The PDK used here is IHP SG13G2 with a modified .lib file: the timing, capacitance and power values were changed, while the .lef, .gds and wire RC files are unchanged. All results below are for the modified .lib, and differ from what the original PDK gives.

$ cat config.mk
export PLATFORM = ihp-sg13g2
export DESIGN_NAME = conv_sched_flat
export DESIGN_NICKNAME = d
export VERILOG_FILES = /design/src/rtl/conv_sched_if.sv /design/src/rtl/conv_sched.sv /design/src/flat_wrapper.sv
export SDC_FILE = /design/constraint.sdc
export NUM_CORES = 1
export LEC_CHECK = 0
export ABC_AREA = 1
export BUFFER_PORTS_ARGS = -buffer_cell sg13g2_buf_1
export CAP_MARGIN = 15
export CORE_MARGIN = 20
export CORE_UTILIZATION = 55
export DETAILED_ROUTE_END_ITERATION = 10
export LIB_FILES = /design/modified/sg13g2_stdcell_typ_1p20V_25C.lib
export PLACE_DENSITY = 0.8
export SYNTH_ARGS = -nofsm -noshare
export SYNTH_HDL_FRONTEND = slang
export SYNTH_SLANG_ARGS = --single-unit
$ cat constraint.sdc
create_clock -name clk -period 2.97 [get_ports clk]
set_clock_uncertainty 0.2 [all_clocks]
set_input_delay 0.4455 -clock clk [delete_from_list [all_inputs] [get_ports clk]]
set_output_delay 0.4455 -clock clk [all_outputs]
set_load 0.03 [all_outputs]
$ cat src/rtl/conv_sched_if.sv
// conv_sched_if: control/handshake bundle between conv_sched and the conv datapath.
// master = sequencer (drives strobes/indices), slave = datapath + write-back side.
// Widths of column/channel indices follow the layer geometry parameters.
interface conv_sched_if #(
  parameter int HIT    = 56,
  parameter int CH_IN  = 64,
  parameter int CH_OUT = 64,
  parameter int AW     = 12
) ();
  localparam int CW = (HIT > 1) ? $clog2(HIT) : 1;
  localparam int IW = (CH_IN > 1) ? $clog2(CH_IN) : 1;
  localparam int OW = (CH_OUT > 1) ? $clog2(CH_OUT) : 1;

  logic          start;
  logic          busy;
  logic          done;
  logic          wht_req;
  logic          wht_valid;
  logic          fmap_cs;
  logic [AW-1:0] fmap_addr;
  logic          pe_en;
  logic [1:0]    pe_cfg;
  logic          acc_clr;
  logic          acc_en;
  logic          out_valid;
  logic          out_ready;
  logic [CW-1:0] out_col;
  logic [OW-1:0] co_idx;
  logic [IW-1:0] ci_idx;

  modport master (
    input  start, wht_valid, out_ready,
    output busy, done, wht_req, fmap_cs, fmap_addr, pe_en, pe_cfg,
           acc_clr, acc_en, out_valid, out_col, co_idx, ci_idx
  );

  modport slave (
    output start, wht_valid, out_ready,
    input  busy, done, wht_req, fmap_cs, fmap_addr, pe_en, pe_cfg,
           acc_clr, acc_en, out_valid, out_col, co_idx, ci_idx
  );
endinterface

$ cat src/rtl/conv_sched.sv
// conv_sched: walks co -> ci -> col, requests weights, reads fmap, drives PE/acc strobes.
// Latency: WLOAD 1+ cycle, RUN HIT cycles, DRAIN LAT+1 cycles per ci; pe_en +1, acc_en +1+LAT.
// Backpressure: WLOAD holds on wht_valid=0; WRITE holds out_col stable while out_ready=0.
module conv_sched #(
  parameter int HIT    = 56,
  parameter int CH_IN  = 64,
  parameter int CH_OUT = 64,
  parameter int AW     = 12,
  parameter int LAT    = 2
) (
  input  logic         clk,
  input  logic         rst_n,
  conv_sched_if.master sif
);
  localparam int CW = (HIT > 1) ? $clog2(HIT) : 1;
  localparam int IW = (CH_IN > 1) ? $clog2(CH_IN) : 1;
  localparam int OW = (CH_OUT > 1) ? $clog2(CH_OUT) : 1;
  localparam int DW = $clog2(LAT + 1);

  typedef enum logic [2:0] {
    S_IDLE, S_WLOAD, S_RUN, S_DRAIN, S_WRITE, S_DONE
  } state_t;

  state_t          state_q, state_d;
  logic [OW-1:0]   co_q, co_d;
  logic [IW-1:0]   ci_q, ci_d;
  logic [CW-1:0]   col_q, col_d;
  logic [DW-1:0]   dcnt_q, dcnt_d;
  logic            wl_wait_q, wl_wait_d;   // already spent >=1 cycle in this WLOAD
  logic            pe_en_q, pe_en_d;
  logic [1:0]      pe_cfg_q, pe_cfg_d;
  logic [LAT-1:0]  acc_pipe_q;

  // Next-state, counter updates and all combinational outputs
  always_comb begin
    state_d   = state_q;
    co_d      = co_q;
    ci_d      = ci_q;
    col_d     = col_q;
    dcnt_d    = dcnt_q;
    pe_en_d   = 1'b0;
    pe_cfg_d  = 2'd0;
    sif.busy      = (state_q != S_IDLE);
    sif.done      = 1'b0;
    sif.wht_req   = 1'b0;
    sif.acc_clr   = 1'b0;
    sif.fmap_cs   = 1'b0;
    sif.fmap_addr = '0;
    sif.out_valid = 1'b0;
    sif.out_col   = '0;
    sif.co_idx    = '0;
    sif.ci_idx    = '0;
    if (state_q != S_IDLE) begin
      sif.co_idx = co_q;
      sif.ci_idx = ci_q;
    end

    case (state_q)
      S_IDLE: begin
        if (sif.start) begin
          co_d    = '0;
          ci_d    = '0;
          state_d = S_WLOAD;
        end
      end
      S_WLOAD: begin
        sif.wht_req = 1'b1;
        // accumulator cleared once per output channel, on entry only
        sif.acc_clr = (ci_q == '0) && !wl_wait_q;
        if (sif.wht_valid) begin
          col_d   = '0;
          state_d = S_RUN;
        end
      end
      S_RUN: begin
        sif.fmap_cs   = 1'b1;
        sif.fmap_addr = AW'(ci_q) * AW'(HIT) + AW'(col_q);
        pe_en_d       = 1'b1;
        // left pad wins when a channel is a single column wide
        if (col_q == '0)                pe_cfg_d = 2'd1;
        else if (col_q == CW'(HIT - 1)) pe_cfg_d = 2'd2;
        if (col_q == CW'(HIT - 1)) begin
          dcnt_d  = '0;
          state_d = S_DRAIN;
        end else begin
          col_d = col_q + CW'(1);
        end
      end
      S_DRAIN: begin
        // wait out the RAM + PE pipeline so acc_en finishes before the next acc_clr
        if (dcnt_q == DW'(LAT)) begin
          if (ci_q != IW'(CH_IN - 1)) begin
            ci_d    = ci_q + IW'(1);
            state_d = S_WLOAD;
          end else begin
            ci_d    = '0;
            col_d   = '0;
            state_d = S_WRITE;
          end
        end else begin
          dcnt_d = dcnt_q + DW'(1);
        end
      end
      S_WRITE: begin
        sif.out_valid = 1'b1;
        sif.out_col   = col_q;
        if (sif.out_ready) begin
          if (col_q == CW'(HIT - 1)) begin
            col_d = '0;
            if (co_q != OW'(CH_OUT - 1)) begin
              co_d    = co_q + OW'(1);
              state_d = S_WLOAD;
            end else begin
              state_d = S_DONE;
            end
          end else begin
            col_d = col_q + CW'(1);
          end
        end
      end
      S_DONE: begin
        sif.done = 1'b1;
        state_d  = S_IDLE;
      end
      default: state_d = S_IDLE;
    endcase

    wl_wait_d = (state_q == S_WLOAD) && (state_d == S_WLOAD);
  end

  assign sif.pe_en  = pe_en_q;
  assign sif.pe_cfg = pe_cfg_q;
  assign sif.acc_en = acc_pipe_q[LAT-1];

  // State, counters and the fmap->PE->accumulator delay line
  always_ff @(posedge clk or negedge rst_n) begin
    if (!rst_n) begin
      state_q    <= S_IDLE;
      co_q       <= '0;
      ci_q       <= '0;
      col_q      <= '0;
      dcnt_q     <= '0;
      wl_wait_q  <= 1'b0;
      pe_en_q    <= 1'b0;
      pe_cfg_q   <= 2'd0;
      acc_pipe_q <= '0;
    end else begin
      state_q       <= state_d;
      co_q          <= co_d;
      ci_q          <= ci_d;
      col_q         <= col_d;
      dcnt_q        <= dcnt_d;
      wl_wait_q     <= wl_wait_d;
      pe_en_q       <= pe_en_d;
      pe_cfg_q      <= pe_cfg_d;
      acc_pipe_q[0] <= pe_en_q;
      for (int i = 1; i < LAT; i++) acc_pipe_q[i] <= acc_pipe_q[i-1];
    end
  end
endmodule

$ cat src/flat_wrapper.sv
// flat-port wrapper written by rule: the top's interface ports become plain ports
module conv_sched_flat 
#(
  parameter int HIT    = 56,
  parameter int CH_IN  = 64,
  parameter int CH_OUT = 64,
  parameter int AW     = 12,
  parameter int LAT    = 2
)
  (clk, rst_n, sif_start, sif_wht_valid, sif_out_ready, sif_busy, sif_done, sif_wht_req, sif_fmap_cs, sif_fmap_addr, sif_pe_en, sif_pe_cfg, sif_acc_clr, sif_acc_en, sif_out_valid, sif_out_col, sif_co_idx, sif_ci_idx);
  conv_sched_if #(.HIT(HIT), .CH_IN(CH_IN), .CH_OUT(CH_OUT), .AW(AW)) sif_i ();
  input  logic clk;
  input  logic rst_n;
  input wire logic [$bits(sif_i.start)-1:0] sif_start;
  input wire logic [$bits(sif_i.wht_valid)-1:0] sif_wht_valid;
  input wire logic [$bits(sif_i.out_ready)-1:0] sif_out_ready;
  output wire logic [$bits(sif_i.busy)-1:0] sif_busy;
  output wire logic [$bits(sif_i.done)-1:0] sif_done;
  output wire logic [$bits(sif_i.wht_req)-1:0] sif_wht_req;
  output wire logic [$bits(sif_i.fmap_cs)-1:0] sif_fmap_cs;
  output wire logic [$bits(sif_i.fmap_addr)-1:0] sif_fmap_addr;
  output wire logic [$bits(sif_i.pe_en)-1:0] sif_pe_en;
  output wire logic [$bits(sif_i.pe_cfg)-1:0] sif_pe_cfg;
  output wire logic [$bits(sif_i.acc_clr)-1:0] sif_acc_clr;
  output wire logic [$bits(sif_i.acc_en)-1:0] sif_acc_en;
  output wire logic [$bits(sif_i.out_valid)-1:0] sif_out_valid;
  output wire logic [$bits(sif_i.out_col)-1:0] sif_out_col;
  output wire logic [$bits(sif_i.co_idx)-1:0] sif_co_idx;
  output wire logic [$bits(sif_i.ci_idx)-1:0] sif_ci_idx;
  assign sif_i.start = sif_start;
  assign sif_i.wht_valid = sif_wht_valid;
  assign sif_i.out_ready = sif_out_ready;
  assign sif_busy = sif_i.busy;
  assign sif_done = sif_i.done;
  assign sif_wht_req = sif_i.wht_req;
  assign sif_fmap_cs = sif_i.fmap_cs;
  assign sif_fmap_addr = sif_i.fmap_addr;
  assign sif_pe_en = sif_i.pe_en;
  assign sif_pe_cfg = sif_i.pe_cfg;
  assign sif_acc_clr = sif_i.acc_clr;
  assign sif_acc_en = sif_i.acc_en;
  assign sif_out_valid = sif_i.out_valid;
  assign sif_out_col = sif_i.out_col;
  assign sif_co_idx = sif_i.co_idx;
  assign sif_ci_idx = sif_i.ci_idx;
  conv_sched #(.HIT(HIT), .CH_IN(CH_IN), .CH_OUT(CH_OUT), .AW(AW), .LAT(LAT)) u_core (.clk(clk), .rst_n(rst_n), .sif(sif_i));
endmodule
$ cat ihp-sg13g2_excerpts/config.mk
# Excerpt of ihp-sg13g2/config.mk
# A value set with ?= is a default, which the design's own settings replace.
export DONT_USE_CELLS += \
sg13g2_lgcp_1 \
sg13g2_sighold \
sg13g2_slgcp_1 \
sg13g2_dfrbp_2
export IO_PLACER_V ?= Metal2
export IO_PLACER_H ?= Metal3
export CORE_MARGIN ?= 17.5
export PLACE_DENSITY ?= 0.65
export MIN_ROUTING_LAYER    ?= Metal2
export MAX_ROUTING_LAYER    ?= Metal5
$ cat ihp-sg13g2_excerpts/tech.lef
# Excerpt of ihp-sg13g2/lef/sg13g2_tech.lef
LAYER Metal1
  TYPE ROUTING ;
  DIRECTION HORIZONTAL ;
  PITCH 0.42 ;
  WIDTH 0.16 ;
END Metal1
LAYER Metal2
  TYPE ROUTING ;
  DIRECTION VERTICAL ;
  PITCH 0.48 ;
  WIDTH 0.20 ;
END Metal2
LAYER Metal3
  TYPE ROUTING ;
  DIRECTION HORIZONTAL ;
  PITCH 0.42 ;
  WIDTH 0.20 ;
END Metal3
LAYER Metal4
  TYPE ROUTING ;
  DIRECTION VERTICAL ;
  PITCH 0.48 ;
  WIDTH 0.20 ;
END Metal4
LAYER Metal5
  TYPE ROUTING ;
  DIRECTION HORIZONTAL ;
  PITCH 0.42 ;
  WIDTH 0.20 ;
END Metal5
# Excerpt of ihp-sg13g2/lef/sg13g2_stdcell.lef
SITE CoreSite
  CLASS CORE ;
  SIZE 0.48 BY 3.78 ;
END CoreSite
$ cat ihp-sg13g2_excerpts/setRC.tcl
# Excerpt of ihp-sg13g2/setRC.tcl
# kohm/um and pF/um, for estimates until the routed wires are extracted.
set_layer_rc -layer Metal2 -resistance 2.53519E-03 -capacitance 1.69121E-04
set_layer_rc -layer Metal3 -resistance 1.54329E-03 -capacitance 1.82832E-04
set_layer_rc -layer Metal4 -resistance 6.31424E-04 -capacitance 1.66454E-04
set_layer_rc -layer Metal5 -resistance 6.84051E-04 -capacitance 8.57431E-05
set_wire_rc -signal -resistance 2.07259E-03 -capacitance 1.73072E-04
set_wire_rc -clock -resistance 2.48603E-03 -capacitance 1.44812E-04
$ cat ihp-sg13g2_excerpts/modified/cells.lib
/* Modified .lib (not the original IHP SG13G2 values) */
/* Excerpt of the modified library that the flow read. Cells: for some kinds of gate, the type with
   the most instances after synthesis (run 1). It also covers part of the worst setup path after
   synthesis (run 1). Delay tables are given for some arcs of that path, cut to the rows and columns
   near its slews and loads. Further tables are examples, with their first few index points only.
   Other cells, attributes and tables are omitted. */
/* /design/modified/sg13g2_stdcell_typ_1p20V_25C.lib (modified) */
library (sg13g2_stdcell_typ_1p20V_25C) {
  delay_model : table_lookup;
  capacitive_load_unit (1,pf);
  leakage_power_unit : "1pW";
  time_unit : "1ns";
  voltage_unit : "1V";
  nom_voltage : 1.2;
  power_lut_template (POWER_7x7ds1) {
    variable_1 : input_transition_time;
    variable_2 : total_output_net_capacitance;
  }
  lu_table_template (TIMING_DELAY_7x7ds1) {
    variable_1 : input_net_transition;
    variable_2 : total_output_net_capacitance;
  }
  power_lut_template (passive_POWER_7x1ds1) {
    variable_1 : input_transition_time;
  }
  cell (sg13g2_a21oi_1) {
    area : 9.072;
    cell_leakage_power : 59.528;
    pin (Y) {
      direction : "output";
      function : "!((A1*A2)+B1)";
      max_capacitance : 0.3;
      timing () {
        related_pin : "A1";
        timing_sense : negative_unate;
        timing_type : combinational;
        cell_rise (TIMING_DELAY_7x7ds1) {
          index_1 ("0.0186, 0.0966");
          index_2 ("0.001, 0.0234");
          values ( \
            "0.0333062, 0.126879", \
            "0.0515799, 0.149925" \
          );
        }
      }
    }
    pin (A1) {
      direction : "input";
      capacitance : 0.0030742;
      rise_capacitance : 0.00304564;
      fall_capacitance : 0.00310276;
    }
    pin (A2) {
      direction : "input";
      capacitance : 0.00311048;
      rise_capacitance : 0.00315774;
      fall_capacitance : 0.00306322;
    }
    pin (B1) {
      direction : "input";
      capacitance : 0.00293586;
      rise_capacitance : 0.00300778;
      fall_capacitance : 0.00286395;
    }
  }
  cell (sg13g2_and3_1) {
    area : 12.7008;
    cell_leakage_power : 83.5973;
    pin (X) {
      direction : "output";
      function : "(A*B*C)";
      max_capacitance : 0.3;
      timing () {
        related_pin : "A";
        timing_sense : positive_unate;
        timing_type : combinational;
        cell_rise (TIMING_DELAY_7x7ds1) {
          index_1 ("0.0186, 0.0966, 0.174");
          index_2 ("0.001, 0.0234, 0.039");
          values ( \
            "0.0943954, 0.173783, 0.219945", \
            "0.127785, 0.207709, 0.254172", \
            "0.152091, 0.233627, 0.280114" \
          );
        }
      }
    }
    pin (A) {
      direction : "input";
      capacitance : 0.00306822;
      rise_capacitance : 0.00305961;
      fall_capacitance : 0.00307682;
    }
    pin (B) {
      direction : "input";
      capacitance : 0.00304244;
      rise_capacitance : 0.0030934;
      fall_capacitance : 0.00299147;
    }
    pin (C) {
      direction : "input";
      capacitance : 0.0030522;
      rise_capacitance : 0.0031177;
      fall_capacitance : 0.0029867;
    }
  }
  cell (sg13g2_buf_1) {
    area : 7.2576;
    cell_leakage_power : 60.6744;
    pin (X) {
      direction : "output";
      function : "A";
      max_capacitance : 0.3;
      timing () {
        related_pin : "A";
        timing_sense : positive_unate;
        timing_type : combinational;
        cell_rise (TIMING_DELAY_7x7ds1) {
          index_1 ("0.0186, 0.0966");
          index_2 ("0.001, 0.0234");
          values ( \
            "0.0516889, 0.119928", \
            "0.0862933, 0.155197" \
          );
        }
      }
    }
    pin (A) {
      direction : "input";
      capacitance : 0.0026708;
      rise_capacitance : 0.00270542;
      fall_capacitance : 0.00263618;
    }
  }
  cell (sg13g2_dfrbpq_1) {
    area : 48.9888;
    cell_leakage_power : 352.256;
    pin (Q) {
      direction : "output";
      function : "IQ";
      max_capacitance : 0.3;
      timing () {
        related_pin : "CLK";
        timing_sense : non_unate;
        timing_type : rising_edge;
        cell_rise (TIMING_DELAY_7x7ds1) {
          index_1 ("0.0186, 0.0966");
          index_2 ("0.001, 0.0234, 0.039");
          values ( \
            "0.156312, 0.221556, 0.264872", \
            "0.193883, 0.259702, 0.303134" \
          );
        }
      }
    }
    pin (CLK) {
      direction : "input";
      capacitance : 0.00307434;
      rise_capacitance : 0.00329598;
      fall_capacitance : 0.00281577;
      internal_power () {
        rise_power (passive_POWER_7x1ds1) {
          index_1 ("0.0186, 0.0966");
          values ( \
            "0.0108259, 0.0104473" \
          );
        }
      }
    }
    pin (D) {
      direction : "input";
      capacitance : 0.00157578;
      rise_capacitance : 0.00156458;
      fall_capacitance : 0.00158699;
    }
    pin (RESET_B) {
      direction : "input";
      capacitance : 0.00564619;
      rise_capacitance : 0.00565721;
      fall_capacitance : 0.005637;
    }
    ff (IQ,IQN) {
      clear : "RESET_B'";
      clocked_on : "CLK";
      next_state : "D";
    }
  }
  cell (sg13g2_inv_1) {
    area : 5.4432;
    cell_leakage_power : 40.322;
    pin (Y) {
      direction : "output";
      function : "!(A)";
      max_capacitance : 0.3;
    }
    pin (A) {
      direction : "input";
      capacitance : 0.00344094;
      rise_capacitance : 0.00350304;
      fall_capacitance : 0.00337885;
    }
  }
  cell (sg13g2_inv_4) {
    area : 10.8864;
    pin (Y) {
      direction : "output";
      function : "!(A)";
      max_capacitance : 1.2;
      timing () {
        related_pin : "A";
        timing_sense : negative_unate;
        timing_type : combinational;
        cell_fall (TIMING_DELAY_7x7ds1) {
          index_1 ("0.0966, 0.174, 0.3294");
          index_2 ("0.001, 0.0936");
          values ( \
            "0.0291021, 0.107086", \
            "0.0363398, 0.137981", \
            "0.0453679, 0.184234" \
          );
        }
      }
    }
    pin (A) {
      direction : "input";
      capacitance : 0.0134653;
      rise_capacitance : 0.0137068;
      fall_capacitance : 0.0132238;
    }
  }
  cell (sg13g2_nand2_1) {
    area : 7.2576;
    cell_leakage_power : 35.7481;
    pin (Y) {
      direction : "output";
      function : "!(A*B)";
      max_capacitance : 0.3;
      internal_power () {
        related_pin : "B";
        rise_power (POWER_7x7ds1) {
          index_1 ("0.0186, 0.0966");
          index_2 ("0.001, 0.0234, 0.039");
          values ( \
            "0.00147698, 0.00158869, 0.00157", \
            "0.00136147, 0.00148561, 0.00148955" \
          );
        }
      }
    }
    pin (A) {
      direction : "input";
      capacitance : 0.00412688;
      rise_capacitance : 0.00418653;
      fall_capacitance : 0.00406723;
    }
    pin (B) {
      direction : "input";
      capacitance : 0.00425871;
      rise_capacitance : 0.00442732;
      fall_capacitance : 0.00409009;
    }
  }
  cell (sg13g2_nand2_2) {
    area : 10.8864;
    pin (Y) {
      direction : "output";
      function : "!(A*B)";
      max_capacitance : 0.6;
      timing () {
        related_pin : "A";
        timing_sense : negative_unate;
        timing_type : combinational;
        cell_rise (TIMING_DELAY_7x7ds1) {
          index_1 ("0.0186, 0.0966, 0.174");
          index_2 ("0.001, 0.0468, 0.078");
          values ( \
            "0.0151292, 0.0641529, 0.0962488", \
            "0.0288392, 0.0957205, 0.12893", \
            "0.0354636, 0.120593, 0.157733" \
          );
        }
      }
    }
    pin (A) {
      direction : "input";
      capacitance : 0.00799602;
      rise_capacitance : 0.00812843;
      fall_capacitance : 0.00786361;
    }
    pin (B) {
      direction : "input";
      capacitance : 0.00816978;
      rise_capacitance : 0.0085118;
      fall_capacitance : 0.00782775;
    }
  }
  cell (sg13g2_nand2b_2) {
    area : 14.5152;
    pin (Y) {
      direction : "output";
      function : "!(!A_N*B)";
      max_capacitance : 0.6;
      timing () {
        related_pin : "B";
        timing_sense : negative_unate;
        timing_type : combinational;
        cell_rise (TIMING_DELAY_7x7ds1) {
          index_1 ("0.0186, 0.0966, 0.174");
          index_2 ("0.001, 0.0468");
          values ( \
            "0.0149802, 0.0640171", \
            "0.0286131, 0.0956317", \
            "0.0352443, 0.120474" \
          );
        }
      }
    }
    pin (A_N) {
      direction : "input";
      capacitance : 0.00314554;
      rise_capacitance : 0.00319189;
      fall_capacitance : 0.00309921;
    }
    pin (B) {
      direction : "input";
      capacitance : 0.00803039;
      rise_capacitance : 0.00816298;
      fall_capacitance : 0.0078978;
    }
  }
  cell (sg13g2_nor2_1) {
    area : 7.2576;
    cell_leakage_power : 47.2664;
    pin (Y) {
      direction : "output";
      function : "!(A+B)";
      max_capacitance : 0.3;
      internal_power () {
        related_pin : "B";
        rise_power (POWER_7x7ds1) {
          index_1 ("0.0186, 0.0966, 0.174");
          index_2 ("0.001, 0.0234, 0.039");
          values ( \
            "0.00141704, 0.00168208, 0.00168367", \
            "0.00136412, 0.0015214, 0.00154393", \
            "0.00146187, 0.00150737, 0.00151945" \
          );
        }
      }
    }
    pin (A) {
      direction : "input";
      capacitance : 0.0031319;
      rise_capacitance : 0.00310255;
      fall_capacitance : 0.00316126;
    }
    pin (B) {
      direction : "input";
      capacitance : 0.00300663;
      rise_capacitance : 0.00308255;
      fall_capacitance : 0.0029307;
    }
  }
  cell (sg13g2_nor2_2) {
    area : 10.8864;
    pin (Y) {
      direction : "output";
      function : "!(A+B)";
      max_capacitance : 0.3;
      timing () {
        related_pin : "B";
        timing_sense : negative_unate;
        timing_type : combinational;
        cell_rise (TIMING_DELAY_7x7ds1) {
          index_1 ("0.0186, 0.0966, 0.174");
          index_2 ("0.001, 0.0234, 0.039");
          values ( \
            "0.0260912, 0.0834264, 0.121779", \
            "0.0433313, 0.111923, 0.151137", \
            "0.0522026, 0.135755, 0.178437" \
          );
        }
      }
    }
    pin (A) {
      direction : "input";
      capacitance : 0.00597742;
      rise_capacitance : 0.00593033;
      fall_capacitance : 0.00602451;
    }
    pin (B) {
      direction : "input";
      capacitance : 0.00577245;
      rise_capacitance : 0.00592365;
      fall_capacitance : 0.00562124;
    }
  }
  cell (sg13g2_o21ai_1) {
    area : 9.072;
    cell_leakage_power : 64.5864;
    pin (Y) {
      direction : "output";
      function : "!((A1+A2)*B1)";
      max_capacitance : 0.3;
      timing () {
        related_pin : "A1";
        timing_sense : negative_unate;
        timing_type : combinational;
        cell_rise (TIMING_DELAY_7x7ds1) {
          index_1 ("0.0186, 0.0966, 0.174");
          index_2 ("0.001, 0.0234");
          values ( \
            "0.0574837, 0.192319", \
            "0.0819995, 0.220188", \
            "0.0979402, 0.244038" \
          );
        }
      }
    }
    pin (A1) {
      direction : "input";
      capacitance : 0.003911;
      rise_capacitance : 0.00401845;
      fall_capacitance : 0.00380355;
    }
    pin (A2) {
      direction : "input";
      capacitance : 0.0038751;
      rise_capacitance : 0.00409195;
      fall_capacitance : 0.00365825;
    }
    pin (B1) {
      direction : "input";
      capacitance : 0.00372317;
      rise_capacitance : 0.00382756;
      fall_capacitance : 0.00361878;
    }
  }
  cell (sg13g2_xnor2_1) {
    area : 14.5152;
    cell_leakage_power : 130.494;
    pin (Y) {
      direction : "output";
      function : "!(A^B)";
      max_capacitance : 0.3;
      timing () {
        related_pin : "A";
        timing_sense : non_unate;
        timing_type : combinational;
        cell_rise (TIMING_DELAY_7x7ds1) {
          index_1 ("0.0186, 0.0966");
          index_2 ("0.001, 0.0234, 0.039");
          values ( \
            "0.0484125, 0.165909, 0.245949", \
            "0.0729246, 0.194539, 0.274902" \
          );
        }
      }
    }
    pin (A) {
      direction : "input";
      capacitance : 0.00781429;
      rise_capacitance : 0.00786042;
      fall_capacitance : 0.00776815;
    }
    pin (B) {
      direction : "input";
      capacitance : 0.00707275;
      rise_capacitance : 0.00710236;
      fall_capacitance : 0.00704314;
    }
  }
}
Results with the modified .lib:
# The excerpt's cells in the synthesized netlist (run 1)
# synth_cell_usage
lib_cell,n,total_area_um2
nor2_1,53,384.7
nand2_1,51,370.1
inv_1,42,228.6
dfrbpq_1,29,1420.7
a21oi_1,28,254.0
nor2_2,10,108.9
nand2_2,9,98.0
o21ai_1,9,81.6
inv_4,2,21.8
buf_1,2,14.5
nand2b_2,1,14.5
xnor2_1,1,14.5
and3_1,1,12.7
types not in the excerpt (12),65,649.4
total,303,3674.0

# Slew, load and delay along the worst setup path after synthesis (run 1)
# No wires, ideal clock.
# synth_launch
path_kind,register -> output
launch_clk_at_ns,0.0000
# synth_arcs
lib_cell,arc,edge_in_out,in_slew_ns,load_cap_pF,cell_delay_ns
dfrbpq_1,CLK -> Q,rise -> rise,0.0000,0.0345,0.2433
inv_4,A -> Y,rise -> fall,0.1476,0.0299,0.0631
nand2b_2,B -> Y,fall -> rise,0.0455,0.0084,0.0286
nand3_1,A -> Y,rise -> fall,0.0281,0.0203,0.1224
nand2_2,A -> Y,fall -> rise,0.1409,0.0173,0.0601
nor2_2,A -> Y,rise -> fall,0.0490,0.0145,0.0450
nor2_2,A -> Y,fall -> rise,0.0348,0.0207,0.0877
nand2_2,B -> Y,rise -> fall,0.0864,0.0065,0.0499
nor2b_1,B_N -> Y,fall -> fall,0.0291,0.0056,0.0627
nor2_2,B -> Y,fall -> rise,0.0267,0.0106,0.0530
nor2_1,A -> Y,rise -> fall,0.0530,0.0029,0.0352
nor3_1,C -> Y,fall -> rise,0.0226,0.0300,0.2648
# synth_capture
arrival_ns,1.1159
t_required_ns,2.3245
path_slack_ns,1.2086

Results with the modified .lib:
==> results of run 1 <==
-- cell usage in the layout (no fill, tap or decap) --
cell,instances
sg13g2_buf_4,9
sg13g2_buf_2,3
sg13g2_nor2_2,10
sg13g2_inv_2,9
sg13g2_and3_1,1
sg13g2_dfrbpq_1,29
sg13g2_nand4_1,2
sg13g2_nor4_1,2
sg13g2_nor3_1,10
sg13g2_o21ai_1,9
sg13g2_a221oi_1,3
sg13g2_a21oi_1,28
sg13g2_nand2b_1,6
sg13g2_nand2b_2,1
sg13g2_inv_4,2
sg13g2_nor2b_1,8
sg13g2_xnor2_1,1
sg13g2_nor2b_2,2
sg13g2_a22oi_1,5
sg13g2_nand2_1,51
sg13g2_a21oi_2,4
sg13g2_nand3_1,12
sg13g2_inv_1,42
sg13g2_nor2_1,53
sg13g2_nand2_2,9
sg13g2_buf_1,49
sg13g2_nor3_2,2
-- cell families (layout without fill, tap and decap cells) --
| family | Yosys count | after routing | share of synthesized area [%] |
|---|---|---|---|
| buffers and inverters | 55 | 114 | 8.99 |
| xor gates and xnor gates | 1 | 1 | 0.395 |
| AOI/OAI and AO/OA | 49 | 49 | 13.4 |
| DFF | 29 | 29 | 38.7 |
| and+or+nand+nor | 169 | 169 | 38.6 |
-- worst reg2reg max path, stage delays in order, from the launching register on --
cell and delay (ns):
sg13g2_dfrbpq_1 0.24, sg13g2_nor3_2 0.10, sg13g2_inv_1 0.12, sg13g2_buf_1 0.24, sg13g2_nor2_2 0.08, sg13g2_nor2_1 0.11, sg13g2_nand2_1 0.09, sg13g2_nor2b_2 0.12
sg13g2_nand2_2 0.06, sg13g2_nor2_2 0.07, sg13g2_nand2_1 0.05, sg13g2_a22oi_1 0.05
-- state kept, by name, summed over array words and instances (netlist names) --
signal             flops
u_core.sif.pe_cfg      2
u_core.co_q            6
u_core.ci_q            6
u_core.col_q           6
u_core.state_q         3
u_core.acc_pipe_q      2
u_core.wl_wait_q       1
u_core.sif.pe_en       1
u_core.dcnt_q          2
-- path summary, 6_finish.rpt --
check                                           from                   end  slack, ns
worst max register to register     u_core.state_q[2]       u_core.col_q[5]       1.34
worst max-delay path                  u_core.ci_q[0]     sif_fmap_addr[11]       0.80
max in group asynchronous                      rst_n  u_core.acc_pipe_q[1]       1.87
worst min-delay path            u_core.acc_pipe_q[0]  u_core.acc_pipe_q[1]     -0.001
worst min register to register  u_core.acc_pipe_q[0]  u_core.acc_pipe_q[1]     -0.001
min in group asynchronous                      rst_n       u_core.col_q[5]       0.38
-- metrics by stage --
step,instance area (sq um),instances,hold slack [ns]
6_report,4170,362,-0.00132
5_1_grt,4170,362,0.0000852
4_1_cts,4170,362,0.000144
3_5_place_dp,4020,350,-0.0130
3_3_place_gp,4020,350,-0.00959
2_1_floorplan,3670,303,-0.0159
-- routing by layer --
layer,vias up,GRT usage [%],part of all wire [%]
Metal5,-,0,0
Metal2,879,18.3,52
Metal4,0,0.131,5.0
Metal3,62,11.0,43
Metal1,1101,-,-
-- final cells by class --
cell class | count | area (sq um) | share of cell area [%]
multi-input combinational | 219 | 1920 | 46.1
sequential | 29 | 1420 | 34.0
clock buffer | 12 | 158 | 3.78
inverter | 53 | 316 | 7.57
timing repair buffer | 49 | 356 | 8.52
-- power breakdown --
part | internal, uW | switching [uW]
clock network | 90.9 | 105
registers | 639 | 53.7
logic | 131 | 433
total | 861 | 592
==> impl_metrics.tcl, run 1 <==
set metrics [dict create \
    synth.most_common_cell "sg13g2_nor2_1" \
    synth_ff_type "sg13g2_dfrbpq_1" \
    syn-instance-count 303 \
    number_of_max_fanout_violations_in_the_final_report 0 \
    synthTopCellsByArea "sg13g2_dfrbpq_1 (39%), sg13g2_nor2_1 (10%), sg13g2_nand2_1 (10%)" \
    fp.dieH_um 122 \
    groute.usage.overall_pct 7.14 \
    fin_hold_ws_ns -0.00132 \
    cp-end-kind "output pin" \
    failing_checks "hold timing" \
    num-fill-cells 319 \
    layout-drive-gt1-share_pct 14.1 \
    timing.critical_path.max_delay_family "simple AND/OR/NAND/NOR gates" \
    total_power_of_the_final_layout_uw 1450 \
    grt_pass1_wl_um 11700 \
    routed-via-count 2042 \
    power_per_cell_area_nw_per_um2 348 \
    tritoncts_num_sinks 29 \
    slew-limit-headroom_pct 89.9 \
    fin_tns_setup_ns 0 \
    drt-wirelength-per-cell_um 19.9 \
    row_count 20 \
    grt_max_degree 9 \
    ys_seq_area_share_pct 38.7 \
    cts_made_buffers 9 \
    critPathRequiredTime_ns 2.32 \
    synth_top_cell_area_share_pct 38.7 \
    post-route-util_pct 68.0 \
    insertedDiodeCount 0 \
    crit_fanout 8 \
    crit_path_start_kind "flop" \
    setup_ws_ns 0.798 \
    postCtsSetupBuffers 0 \
    synth.net_count 308 \
    finalMaxSlewViolations 0 \
    timing.critical_path.buf_inv 4 \
    drt-metal2-wl_um 3750 \
    grt.overflow.total 0 \
    core-area_sq_um 6130 \
    first_global_vias 2027 \
    syn-mean-instance-area_sq_um 12.1 \
    mapped_cell_area_sq_um 3670 \
    worst_setup_hold_path_clk_slew_ns 0.04 \
    hold_class "flop to flop" \
    critPathMostFrequentCell "sg13g2_nand2_1" \
    cts_max_level 3 \
    status "finished with violations" \
    timing.critical_path.depth 15 \
    cts-root-buf "sg13g2_buf_4" \
    dieWidth_um 122 \
    antenna_found_initial 0 \
    hold_path_depth 0 \
    start_util_pct 59.9 \
    grt_setup_unrepaired "no" \
    crit_path_cell_trace "inv_1 > nand2_1 > nand2_1 > nand2_1 > a21oi_1 > inv_2 > a21oi_1 > nor2b_2 > nand2_2 > inv_2 > nand2_2 > nor2_2 > nand2_1 > a21oi_1 > buf_1" \
    tritoncts "built" \
    design.die.area_sq_um 14800 \
    route.metal3.wl_um 3080 \
    detailedRoute.firstPassIterationCount 4 \
    critical_path_arrival_ns 1.53 \
    detail-route-antenna-nets 0 \
    power.ir.vdd_worst_uv 3360 \
    ys_seq_elements 29 \
    tap_cells 0 \
    dp.final_hpwl_um 5960 \
    fin_nets 366 \
    area_delta_synth_final_pct 13.6 \
    timing_worst_slew_pin_value_ns 0.253 \
    cts_hold_repair.buffers 0 \
    clkLatencyLatePin_ns 0.23 \
    cts_repair_resize_count 0 \
    worstSetupPathType "flop to output pin" \
    avgViaCountPerCell 5.64 \
    timing.final.setup_violations 0 \
    totalWireLength_um 7190 \
    clock.fmax_mhz 460 \
    period_minus_slack_ns 2.17 \
    synth_cell_type_count 25 \
    timing.max_cap.violations 0 \
    timing_hold_violations_final 1 \
    critPathMaxStageDelay_ns 0.28 \
    io_pins 45 \
    clock_tree.buffer_depth 2 \
    crit_path_top_delay_cell "sg13g2_dfrbpq_1" \
    synthTopCellsByCount "sg13g2_nor2_1 (53), sg13g2_nand2_1 (51), sg13g2_inv_1 (42)" \
    rr_worst_depth 11 \
    ys_warn_count 1 \
    metal4WireLength_um 357 \
    drcViolationCount 0 \
    total_leakage_power_uw 0.0684 \
    placement.io_buffers 44 \
    tcrit_tclk_final_pct 73.1 \
    place_worst_setup_slack_ns 1.06 \
    gpl.final_weighted_congestion 0.524 \
    netlist.top_cell.by_area "sg13g2_dfrbpq_1" \
    number_of_drc_markers_in_iteration_0 75 \
]
(Power assumes the default switching activity.)
==> run 2: changes to the inputs <==
Clock period 2.97 ns to 2.22 ns, I/O delays scaled along.
Results with the modified .lib:
==> impl_metrics.tcl, run 2 (synthesis results as in run 1) <==
set metrics [dict create \
    status "complete, no violations" \
    avgViaCountPerCell 5.69 \
    tritoncts "built" \
    power.clock.fraction_pct 13.3 \
    crit_path_start_kind "flop" \
    clock_tree.buffer_depth 2 \
    total_power_of_the_final_layout_uw 1950 \
    first_global_vias 2030 \
    detail-route-antenna-nets 0 \
    row_count 20 \
    setup_ws_ns 0.158 \
    timing.final.setup_violations 0 \
    int_pwr_uw 1160 \
    hold_path_depth 0 \
    crit-reg2reg-launch "u_core.state_q[2]" \
    period_minus_slack_ns 2.06 \
    grt_setup_unrepaired "no" \
    r2r-end "u_core.col_q[4]" \
    p_sw_uw 789 \
    tap_cells 0 \
    power.ir.vdd_worst_uv 8450 \
    place_worst_setup_slack_ns 0.429 \
    layout_common_cells "sg13g2_nor2_1 (53), sg13g2_nand2_1 (51), sg13g2_buf_1 (50)" \
    cts-root-buf "sg13g2_buf_4" \
    groute.usage.overall_pct 7.29 \
    timing.max_cap.violations 0 \
    drcViolationCount 0 \
    worstHoldEndpoint "u_core.acc_pipe_q[0]" \
    layout_commonest_cell "sg13g2_nor2_1" \
    io_pins 45 \
    worstSetupPathType "flop to output pin" \
    cts_repair_resize_count 0 \
    timing.critical_path.buf_inv 4 \
    grt.overflow.total 0 \
    postCtsSetupBuffers 0 \
    cts_made_buffers 9 \
    rr_worst_depth 11 \
    number_of_max_fanout_violations_in_the_final_report 0 \
    hp-start "u_core.sif.pe_en" \
    start_util_pct 59.9 \
    share_comb_of_total_power_pct 39.2 \
    total_leakage_power_uw 0.0671 \
    hold_class "flop to flop" \
    critPathRequiredTime_ns 1.69 \
    timing_hold_violations_final 0 \
    worst_setup_hold_path_clk_slew_ns 0.04 \
    detailedRoute.firstPassIterationCount 4 \
    fin_nets 368 \
    cp-end-kind "output pin" \
    clkLatencyLatePin_ns 0.24 \
    timing_worst_slew_pin_value_ns 0.251 \
    register_area_sq_um 1420 \
    tritoncts_num_sinks 29 \
    clock.fmax_mhz 485 \
    post-route-util_pct 68.4 \
    dp.final_hpwl_um 5960 \
    finalMaxSlewViolations 0 \
    gpl.final_weighted_congestion 0.525 \
    swShare_pct 40.5 \
    crit_path_top_delay_cell "sg13g2_dfrbpq_1" \
    antenna_found_initial 0 \
    largest_registers "u_core.ci_q x6, u_core.co_q x6, u_core.col_q x6" \
    seqPwrFrac_pct 47.5 \
    fp.dieH_um 122 \
    cts_max_level 3 \
    grt_max_degree 9 \
    placement.io_buffers 44 \
    insertedDiodeCount 0 \
    dieWidth_um 122 \
    routed-via-count 2071 \
    number_of_drc_markers_in_iteration_0 89 \
    core-area_sq_um 6130 \
    crit_path_cell_trace "inv_1 > nand2_1 > nand2_1 > nand2_1 > a21oi_1 > inv_2 > a21oi_1 > nor2b_2 > nand2_2 > inv_2 > nand2_2 > nor2_2 > nand2_1 > a21oi_1 > buf_1" \
    slew-limit-headroom_pct 90.0 \
    fin_tns_setup_ns 0 \
    cts_hold_repair.buffers 1 \
    power_per_cell_area_nw_per_um2 464 \
    multiInputGateArea_sq_um 1920 \
    crit_fanout 5 \
    area_delta_synth_final_pct 14.2 \
    num-fill-cells 339 \
    drt-wirelength-per-cell_um 20.2 \
    design.die.area_sq_um 14800 \
    tcrit_tclk_final_pct 92.9 \
    critPathMaxStageDelay_ns 0.24 \
    timing.critical_path.max_delay_family "simple AND/OR/NAND/NOR gates" \
    critPathMostFrequentCell "sg13g2_nand2_1" \
    totalWireLength_um 7360 \
    layout-drive-gt1-share_pct 14.0 \
    reg2reg_slack_ns 0.61 \
    critical_path_arrival_ns 1.53 \
    grt_pass1_wl_um 11900 \
]
## run 2: cell types whose count changed in the layout (fill, tap and decap cells not counted)
cell / delta
sg13g2_dlygate4sd3_1: +1
sg13g2_buf_1: +1
## run 2: stage by stage
| stage | instances | cell area, sq um | hold slack, ns |
|---|---|---|---|
| after detailed placement | 351 | 4020 | -0.00851 |
| after floorplan | 303 | 3670 | -0.0159 |
| final | 364 | 4200 | 0.00892 |
| after global placement | 351 | 4020 | -0.00956 |
| after CTS | 364 | 4200 | 0.0113 |
| after global routing | 364 | 4200 | 0.0169 |
## run 2: layer usage
layer	vias up	routed length [um]	global-route usage [%]
Metal1	1109	-	-
Metal2	924	4150	19.1
Metal3	38	3050	11.1
Metal4	0	149	0
Metal5	-	0	0
## run 2: final cells by class
class / instances / share of cell area (%)
Clock buffer: 12 / 3.76
Sequential cell: 29 / 33.9
Multi-Input combinational cell: 219 / 45.8
Inverter: 53 / 7.52
Timing Repair Buffer: 51 / 9.04
## run 2: worst reg2reg max path, stage by stage, from the launching register on
cell and delay (ns):
sg13g2_dfrbpq_1 0.24, sg13g2_nor3_2 0.06, sg13g2_inv_1 0.12, sg13g2_buf_1 0.22, sg13g2_nor2_2 0.07, sg13g2_nor2_1 0.12, sg13g2_nand2_1 0.10, sg13g2_nor2b_2 0.12
sg13g2_nand2_2 0.06, sg13g2_nor2_2 0.07, sg13g2_nor2_1 0.04, sg13g2_nor2_1 0.05
## run 2: worst max-delay path by stage
| stage | start | endpoint | slack [ns] | depth (start not counted) |
|---|---|---|---|---|
| floorplan | u_core.ci_q[3] | sif_fmap_addr[9] | 0.57 | 11 |
| global placement | u_core.ci_q[0] | sif_fmap_addr[11] | 0.47 | 15 |
| detailed placement | u_core.ci_q[0] | sif_fmap_addr[11] | 0.43 | 15 |
| CTS | u_core.ci_q[0] | sif_fmap_addr[11] | 0.16 | 15 |
| global route | u_core.ci_q[0] | sif_fmap_addr[11] | 0.0005 | 15 |
| finish | u_core.ci_q[1] | sif_fmap_addr[11] | 0.16 | 15 |
## run 2: power groups by stage
stage | clock [uW] | combinational, uW | sequential [uW]
finish | 259 | 764 | 925
floorplan | 0 | 557 | 938
global placement | 0 | 751 | 933
CTS | 265 | 770 | 924
detailed placement | 0 | 761 | 932
global route | 286 | 864 | 934
==> run 3: changes to the inputs <==
Settings changed: PLACE_DENSITY 0.8 to default, PLACE_DENSITY_LB_ADDON from default to 0.08.
Results with the modified .lib:
==> impl_metrics.tcl, run 3 (synthesis results as in run 1) <==
set metrics [dict create \
    cp-end-kind "output pin" \
    tap_cells 0 \
    routed-via-count 2060 \
    groute.usage.overall_pct 7.36 \
    finish.instance_area_sq_um 4210 \
    detailedRoute.firstPassIterationCount 4 \
    timing_hold_violations_final 0 \
    total_leakage_power_uw 0.0664 \
    drt-wirelength-per-cell_um 19.6 \
    grt.overflow.total 0 \
    dieWidth_um 122 \
    reg2reg_slack_ns 0.59 \
    grt_max_degree 9 \
    worstSetupPathType "flop to output pin" \
    grt_setup_unrepaired "no" \
    row_count 20 \
    detail-route-antenna-nets 0 \
    crit_path_cell_trace "inv_1 > nand2_1 > nand2_1 > nand2_1 > a21oi_1 > inv_2 > a21oi_1 > nor2b_2 > nand2_2 > inv_2 > nand2_2 > nor2_2 > nand2_1 > a21oi_1 > buf_1" \
    timing.max_cap.violations 0 \
    crit_fanout 5 \
    tritoncts_num_sinks 29 \
    first_global_vias 2089 \
    fp.dieH_um 122 \
    tcrit_tclk_final_pct 92.0 \
    layout_commonest_cell "sg13g2_nor2_1" \
    num-fill-cells 337 \
    detailed_place.area_sq_um 4040 \
    critPathRequiredTime_ns 1.69 \
    critPathMostFrequentCell "sg13g2_nand2_1" \
    drcViolationCount 0 \
    insertedDiodeCount 0 \
    fin_hold_ws_ns 0.00735 \
    totalWireLength_um 7190 \
    critical_path_arrival_ns 1.51 \
    clkLatencyLatePin_ns 0.24 \
    crit_path_start_kind "flop" \
    antenna_found_initial 0 \
    fin_nets 370 \
    gpl.final_weighted_congestion 0.510 \
    critPathMaxStageDelay_ns 0.24 \
    grt_pass1_wl_um 12100 \
    place_worst_setup_slack_ns 0.420 \
    crit_path_top_delay_cell "sg13g2_dfrbpq_1" \
    timing_worst_slew_pin_value_ns 0.220 \
    cts_max_level 3 \
    dp.final_hpwl_um 6010 \
    design.die.area_sq_um 14800 \
    clock_tree.buffer_depth 2 \
    clock.fmax_mhz 490 \
    period_minus_slack_ns 2.04 \
    area_delta_synth_final_pct 14.7 \
    core-area_sq_um 6130 \
    cts-root-buf "sg13g2_buf_4" \
    cts_made_buffers 9 \
    number_of_drc_markers_in_iteration_0 92 \
    hold_class "flop to flop" \
    placement.io_buffers 44 \
    setup_ws_ns 0.177 \
    avgViaCountPerCell 5.63 \
    fin_tns_setup_ns 0 \
    largest_registers "u_core.ci_q x6, u_core.co_q x6, u_core.col_q x6" \
    finalMaxSlewViolations 0 \
    power_per_cell_area_nw_per_um2 463 \
    layout_common_cells "sg13g2_nor2_1 (53), sg13g2_buf_1 (52), sg13g2_nand2_1 (51)" \
    timing.final.setup_violations 0 \
    number_of_max_fanout_violations_in_the_final_report 0 \
    tritoncts "built" \
    status "complete, no violations" \
    start_util_pct 59.9 \
    io_pins 45 \
    slew-limit-headroom_pct 91.2 \
    worst_setup_hold_path_clk_slew_ns 0.04 \
    layout-drive-gt1-share_pct 14.2 \
    power.ir.vdd_worst_uv 8810 \
]
run 3: changes by cell type in the layout (fill, tap and decap cells not counted), sizes merged:
cell / previous run / this run
buf: 62 / 64
run 3: power breakdown:
part / internal [uW] / switching (uW) / total, uW
logic: 184 / 581 / 765
clock network: 121 / 138 / 260
registers: 857 / 71.1 / 928
total: 1160 / 790 / 1950
run 3: what timing repair did:
item,4_1_cts,5_1_grt
setup buffers,0,0
endpoints found under the setup margin,0,1
hold buffers,1,0
gates resized for setup,0,1
hold endpoints to repair,1,0
run 3: cell type report:
type | instances | area (sq um) | area share, %
clock buffers | 12 | 158 | 3.75
inverters | 53 | 316 | 7.49
multi-input cells | 219 | 1920 | 45.7
flip-flops and latches | 29 | 1420 | 33.8
repair buffers | 53 | 394 | 9.35
run 3: routing by layer:
layer / share of wire (%) / global-route usage, % / vias up / routed length, um
Metal1: - / - / 1111 / -
Metal4: 2.6 / 0 / 0 / 186
Metal2: 54 / 18.9 / 907 / 3910
Metal5: 0 / 0 / - / 0
Metal3: 43 / 11.5 / 42 / 3090
run 3: path summary, 6_finish.rpt:
| check | end | cells past startpoint | startpoint |
|---|---|---|---|
| max | sif_fmap_addr[11] | 15 | u_core.ci_q[1] |
| min | u_core.acc_pipe_q[0] | 0 | u_core.sif.pe_en |
| max reg2reg | u_core.col_q[5] | 11 | u_core.state_q[2] |
| min reg2reg | u_core.acc_pipe_q[0] | 0 | u_core.sif.pe_en |
| max in group asynchronous | u_core.col_q[3] | 3 | rst_n |
| min in group asynchronous | u_core.col_q[5] | 1 | rst_n |
run 3: per-stage QoR:
stage / instances / power (uW) / util [%]
finish: 366 / 1950 / 68.7
global placement: 353 / 1690 / 65.8
floorplan: 303 / 1500 / -
detailed placement: 353 / 1700 / 65.8
global route: 366 / 2090 / 68.7
CTS: 366 / 1960 / 68.7
run 3: critical path: cells and delay by family (launching register included):
family | cells | cell delay, ns
AO/OA/AOI/OAI | 3 | 0.16
buffers and inverters | 4 | 0.38
flip-flops | 1 | 0.24
AND/OR/NAND/NOR | 8 | 0.50
